**src/rtl/ifft_cp_sequencer.sv**
```systemverilog
// IFFT sequencer: issues the core config word, frames subcarriers into N-point frames,
// and replays each captured time-domain symbol from a ping-pong buffer with a cyclic prefix.
module ifft_cp_sequencer #(
  parameter int W      = 16,
  parameter int N_LOG2 = 3,
  parameter int CP     = 2,
  parameter int CFG_W  = 24
) (
  input  logic               aclk,
  input  logic               aresetn,
  input  logic [CFG_W-1:0]   cfg_word,
  input  logic               reconfig,
  input  logic [2*W-1:0]     s_axis_tdata,
  input  logic               s_axis_tvalid,
  output logic               s_axis_tready,
  output logic [CFG_W-1:0]   cfg_tdata,
  output logic               cfg_tvalid,
  input  logic               cfg_tready,
  output logic [2*W-1:0]     core_in_tdata,
  output logic               core_in_tvalid,
  output logic               core_in_tlast,
  input  logic               core_in_tready,
  input  logic [2*W-1:0]     core_out_tdata,
  input  logic               core_out_tvalid,
  input  logic               core_out_tlast,
  output logic               core_out_tready,
  output logic [2*W-1:0]     m_axis_tdata,
  output logic               m_axis_tvalid,
  output logic               m_axis_tlast,
  input  logic               m_axis_tready,
  output logic [W-1:0]       m_axis_real_unsigned,
  output logic               frame_err,
  output logic [15:0]        sym_count
);

  localparam int N           = 1 << N_LOG2;
  localparam int SYM         = N + CP;
  localparam int BW          = $clog2(SYM + 1);
  localparam int RD_START_I  = (N - CP) % N;
  localparam int BEAT_LAST_I = SYM - 1;

  localparam logic [N_LOG2-1:0] IDX_LAST  = '1;
  localparam logic [N_LOG2-1:0] RD_START  = RD_START_I[N_LOG2-1:0];
  localparam logic [BW-1:0]     BEAT_LAST = BEAT_LAST_I[BW-1:0];
  localparam logic [W-1:0]      HALF      = {1'b1, {(W-1){1'b0}}};

  typedef enum logic {ST_CFG, ST_RUN} state_t;

  state_t             state, state_nxt;
  logic [CFG_W-1:0]   cfg_reg;
  logic               cfg_held;
  logic               reconfig_pend;
  logic               bound_hold;
  logic [N_LOG2-1:0]  in_cnt;
  logic               s_hs;

  logic [2*W-1:0]     mem [2][N];
  logic               wb, rb;
  logic [1:0]         full, full_nxt;
  logic [N_LOG2-1:0]  wr_idx, rd_addr;
  logic [BW-1:0]      rd_beat;
  logic               wr_hs, wr_last, rd_hs, rd_last;

  always_ff @(posedge aclk or negedge aresetn) begin
    if (!aresetn) state <= ST_CFG;
    else          state <= state_nxt;
  end

  // A pending reconfig at a frame boundary blocks the next input beat so the boundary is always honoured.
  always_comb begin
    state_nxt      = state;
    cfg_tvalid     = 1'b0;
    s_axis_tready  = 1'b0;
    core_in_tvalid = 1'b0;
    core_in_tlast  = 1'b0;
    bound_hold     = 1'b0;
    case (state)
      ST_CFG: begin
        cfg_tvalid = 1'b1;
        if (cfg_tready) state_nxt = ST_RUN;
      end
      ST_RUN: begin
        core_in_tlast = (in_cnt == IDX_LAST);
        bound_hold    = reconfig_pend && (in_cnt == '0);
        if (bound_hold) begin
          state_nxt = ST_CFG;
        end else begin
          s_axis_tready  = core_in_tready;
          core_in_tvalid = s_axis_tvalid;
        end
      end
      default: state_nxt = ST_CFG;
    endcase
  end

  assign core_in_tdata = s_axis_tdata;
  assign cfg_tdata     = cfg_held ? cfg_reg : cfg_word;
  assign s_hs          = s_axis_tvalid && s_axis_tready;

  // Until the word is latched, cfg_tdata shows cfg_word live so the post-reset value is available at once.
  always_ff @(posedge aclk or negedge aresetn) begin
    if (!aresetn) begin
      cfg_reg       <= '0;
      cfg_held      <= 1'b0;
      reconfig_pend <= 1'b0;
      in_cnt        <= '0;
    end else begin
      if (s_hs) in_cnt <= in_cnt + 1'b1;
      if (state == ST_CFG) begin
        if (cfg_tready) begin
          cfg_held <= 1'b0;
        end else if (!cfg_held) begin
          cfg_reg  <= cfg_word;
          cfg_held <= 1'b1;
        end
      end else if (bound_hold) begin
        cfg_reg       <= cfg_word;
        cfg_held      <= 1'b1;
        reconfig_pend <= 1'b0;
      end else if (reconfig) begin
        reconfig_pend <= 1'b1;
      end
    end
  end

  assign core_out_tready      = !full[wb];
  assign wr_hs                = core_out_tvalid && core_out_tready;
  assign wr_last              = (wr_idx == IDX_LAST);
  assign m_axis_tvalid        = full[rb];
  assign rd_hs                = m_axis_tvalid && m_axis_tready;
  assign rd_last              = (rd_beat == BEAT_LAST);
  assign m_axis_tlast         = m_axis_tvalid && rd_last;
  assign m_axis_tdata         = m_axis_tvalid ? mem[rb][rd_addr] : '0;
  assign m_axis_real_unsigned = m_axis_tdata[2*W-1:W] + HALF;

  always_ff @(posedge aclk) begin
    if (wr_hs) mem[wb][wr_idx] <= core_out_tdata;
  end

  // Writer only touches a bank that is not full, so set and clear never collide on one bank.
  always_comb begin
    full_nxt = full;
    if (rd_hs && rd_last) full_nxt[rb] = 1'b0;
    if (wr_hs && wr_last) full_nxt[wb] = 1'b1;
  end

  always_ff @(posedge aclk or negedge aresetn) begin
    if (!aresetn) begin
      full      <= '0;
      wb        <= 1'b0;
      rb        <= 1'b0;
      wr_idx    <= '0;
      rd_addr   <= RD_START;
      rd_beat   <= '0;
      frame_err <= 1'b0;
      sym_count <= '0;
    end else begin
      full <= full_nxt;
      if (wr_hs) begin
        if (core_out_tlast != wr_last) frame_err <= 1'b1;
        if (wr_last) begin
          wr_idx <= '0;
          wb     <= ~wb;
        end else begin
          wr_idx <= wr_idx + 1'b1;
        end
      end
      // Prefix beats walk N-CP..N-1 and wrap naturally into 0..N-1.
      if (rd_hs) begin
        if (rd_last) begin
          rd_beat   <= '0;
          rd_addr   <= RD_START;
          rb        <= ~rb;
          sym_count <= sym_count + 1'b1;
        end else begin
          rd_beat <= rd_beat + 1'b1;
          rd_addr <= rd_addr + 1'b1;
        end
      end
    end
  end

endmodule

```
**config.mk**
```make
export PLATFORM = ihp-sg13g2
export DESIGN_NAME = ifft_cp_sequencer
export DESIGN_NICKNAME = d
export VERILOG_FILES = /design/src/rtl/ifft_cp_sequencer.sv
export SDC_FILE = /design/constraint.sdc
export NUM_CORES = 1
export LEC_CHECK = 0
export BUFFER_PORTS_ARGS = -buffer_cell sg13g2_buf_2
export CAP_MARGIN = 30
export CORE_MARGIN = 30
export CORE_UTILIZATION = 45
export DETAILED_ROUTE_END_ITERATION = 16
export HOLD_SLACK_MARGIN = 0.08
export RECOVER_POWER = 100
export SETUP_SLACK_MARGIN = 0.05
export SLEW_MARGIN = 0
export SYNTH_ARGS = -nofsm -noshare
export SYNTH_HDL_FRONTEND = slang
export SYNTH_SLANG_ARGS = --single-unit
export TNS_END_PERCENT = 5
```
**constraint.sdc**
```tcl
create_clock -name aclk -period 1.45 [get_ports aclk]
set_input_delay 0.29 -clock aclk [delete_from_list [all_inputs] [get_ports aclk]]
set_output_delay 0.29 -clock aclk [all_outputs]
set_load 0.02 [all_outputs]
```
==> impl_metrics.toml <==
[run_status]
status = "complete, but fails checks"
violations = "max-fanout violations, negative setup slack"

[placed_design]
dpl_cell_area_um2 = 55900
dpl.hpwl_um = 68000
io_buffer_count = 160
dp.cells = 2566
place_congestion = 0.498

[floorplanning]
num_rows = 88
fp.dieW_um = 393
pin_count = 225
die_h_um = 393
die_area_um2 = 155000
start_util_pct = 45.2
num_tap_cells = 0
core_um2 = 111000

[worst_setup_path]
r2r-start = "wr_idx[0]"
rrSetupSlack_ps = -100
ff2ff_path_depth = 6
cp_max_fo = 6
reg2reg_to = "mem[0][20]"
end_kind = "output pin"
cp_data_required_time_ps = 1160
cp-start-kind = "flop"
arrival_ps = 1520
crit_type = "reg -> out"

[clock_tree]
clock_path_buffers = 3
cts_tree = "done"
clk_pin_slew_ps = 30
htree_levels = 4
cts_made_buffers = 89
clock_latency_ps = 340
cts.sinks = 573
cts_root_buf = "buf_16"

[sta]
setup_slack_ps = -358
hold_violations = 0
tns_ps = -16230
finalSetupViolCount = 81
max_freq_ghz = 0.553
min_period_ps = 1810
worstMarginPinSlew_ps = 361
rsz0062_at_grt = "true"
report.final.slew_viol_count = 0
finClkSkew_ps = 6.73
slew_headroom_pct = 85.6
period_share_pct = 125
drv_fanout = 1

[power]
peakVddDrop_uv = 12400
powerDensity_nw_per_um2 = 1140
leakage_nw = 3610
total_power_w = 0.0703

[layout]
fill_cells = 5441
stdcell_area_um2 = 61500
multi_input_comb_area_um2 = 18400
stdcell_count = 2691
largest_reg_flops = 512
nets = 2781
seqCellArea_um2 = 28100
final_cell_mix = "590 x mux2_1, 569 x dfrbpq_1, 512 x tiehi, 178 x buf_1, 157 x buf_2"
area_growth_pct = 23.0
drive_above_1_share_pct = 17.4
layout_commonest_cell = "mux2_1"
n_antenna_cell = 0

[grt]
grt_overflow = 0
grt_max_degree = 17
grtUsageTotal_pct = 7.65
antenna_found_initial = 0
first_global_vias = 17853
grt_pass1_wl_um = 137000

[min_path]
hold_path.class = "in -> reg"
whs_endpoint = "reconfig_pend"
hold_start = "reconfig"
min_path_cells = 3

[synthesis]
synth.mux.area_fraction_pct = 31.2
yosysWarnings = 1
ys_ff_latch = 573
ys_types = 35
synth_area_um2 = 50000
synthSimpleGateAreaFrac_pct = 3.25
avgSynthCellArea_um2 = 27.3
synth_cells = 1831
synth_top_area_cell = "dfrbpq_1"
synth_xor_area_share_pct = 0.755
yosysTopAreaCellShare_pct = 56.2
synth_compound_area_share_pct = 1.50
synth_comb_area_leader = "multiplexers"
yosysSeqAreaShare_pct = 56.2
ys_top_cells_by_area = "dfrbpq_1 56%, mux2_1 21%, mux4_1 9.8%"

[drt]
drc = 0
routedWlPerCell_um = 34.0
drtIter0Drc = 501
wl_metal3_um = 40600
drtAntennaViolNets = 0
num_vias = 15884
metal4_length_um = 866
wl_metal2_um = 49900
wl_um = 91400
viasPerCell = 5.90
dr.pass1.iters = 4

[job]
max_cap_viol_count = 0
==> per-layer routing <==
layer,track usage (%),vias to the layer above,part of all wire [%]
Metal3,12.4,105,44
Metal1,-,8344,-
Metal4,0.0895,0,0.95
Metal5,0,-,0
Metal2,18.7,7435,55
==> per-stage QoR <==
stage	hold slack (ps)	utilization [%]	setup WS (ps)
floorplan	277	-	6.27
CTS	83.0	54.9	-419
global route	81.7	55.6	-508
finish	154	55.6	-358
detailed placement	272	50.5	-101
global placement	270	50.5	-105
==> cells in the mapped netlist <==
library cell  count
nand3b_1          3
nor2_1           11
mux2_1          592
mux4_1          128
nor2b_2           3
xor2_1           13
nand2b_2          2
nor2b_1          39
nand2_2           4
or3_1             1
nand4_1           9
a21o_1            2
o21ai_1          41
tiehi             1
and4_1            3
and3_1            1
nor3_2            6
and2_1            4
nand2b_1          9
inv_2             1
nand2_1          49
nand3_1          10
nor4_2            9
a21oi_2           1
buf_8            34
buf_16           18
a22oi_1           1
inv_1             9
nor3_1            2
a21oi_1          36
buf_1           128
buf_4            47
xnor2_1          13
buf_2            28
dfrbpq_1        573
==> critical path, stage by stage, from the launching register on <==
cell      delay (ps)
dfrbpq_2         230
buf_8            110
buf_2             80
buf_8             90
buf_4            120
mux4_1           220
nor2b_1           70
a21oi_1           70
o21ai_1           80
buf_2            120
==> how the worst max path moves through the flow <==
stage	start	endpoint	slack, ps	cells past startpoint
4_1_cts	rb	m_axis_tdata[19]	-420	8
5_1_grt	rb	m_axis_tdata[16]	-510	9
3_5_place_dp	rb	m_axis_tdata[27]	-100	6
2_1_floorplan	rb	m_axis_tdata[30]	6	8
6_report	rb	m_axis_tdata[1]	-360	9
3_3_place_gp	rb	m_axis_tdata[3]	-110	8
==> what timing repair did <==
action / in CTS / in global routing
pin swaps: 11 / 17
hold buffers: 1 / 6
setup buffers: 8 / 13
setup endpoints to repair: 87 / 141
hold endpoints to repair: 1 / 6
resized for setup: 47 / 74
==> power breakdown <==
part | internal, W | switching (W)
clock network | 0.00976 | 0.00483
logic | 0.0136 | 0.00795
registers | 0.0315 | 0.00256
==> cell type report <==
type | count | share of cell area [%]
tie cells | 512 | 6.04
inverters | 10 | 0.0915
clock buffers | 98 | 7.19
flip-flops and latches | 573 | 45.7
multi-input cells | 992 | 30.0
repair buffers | 506 | 11.0
==> cells by family after synthesis <==
family | count (synthesis)
AO/OA/AOI/OAI | 81
XOR/XNOR | 26
buffers and inverters | 265
flip-flops | 573
multiplexers | 720
other | 1
AND/OR/NAND/NOR | 165
Power figures use the tool's default switching activity.
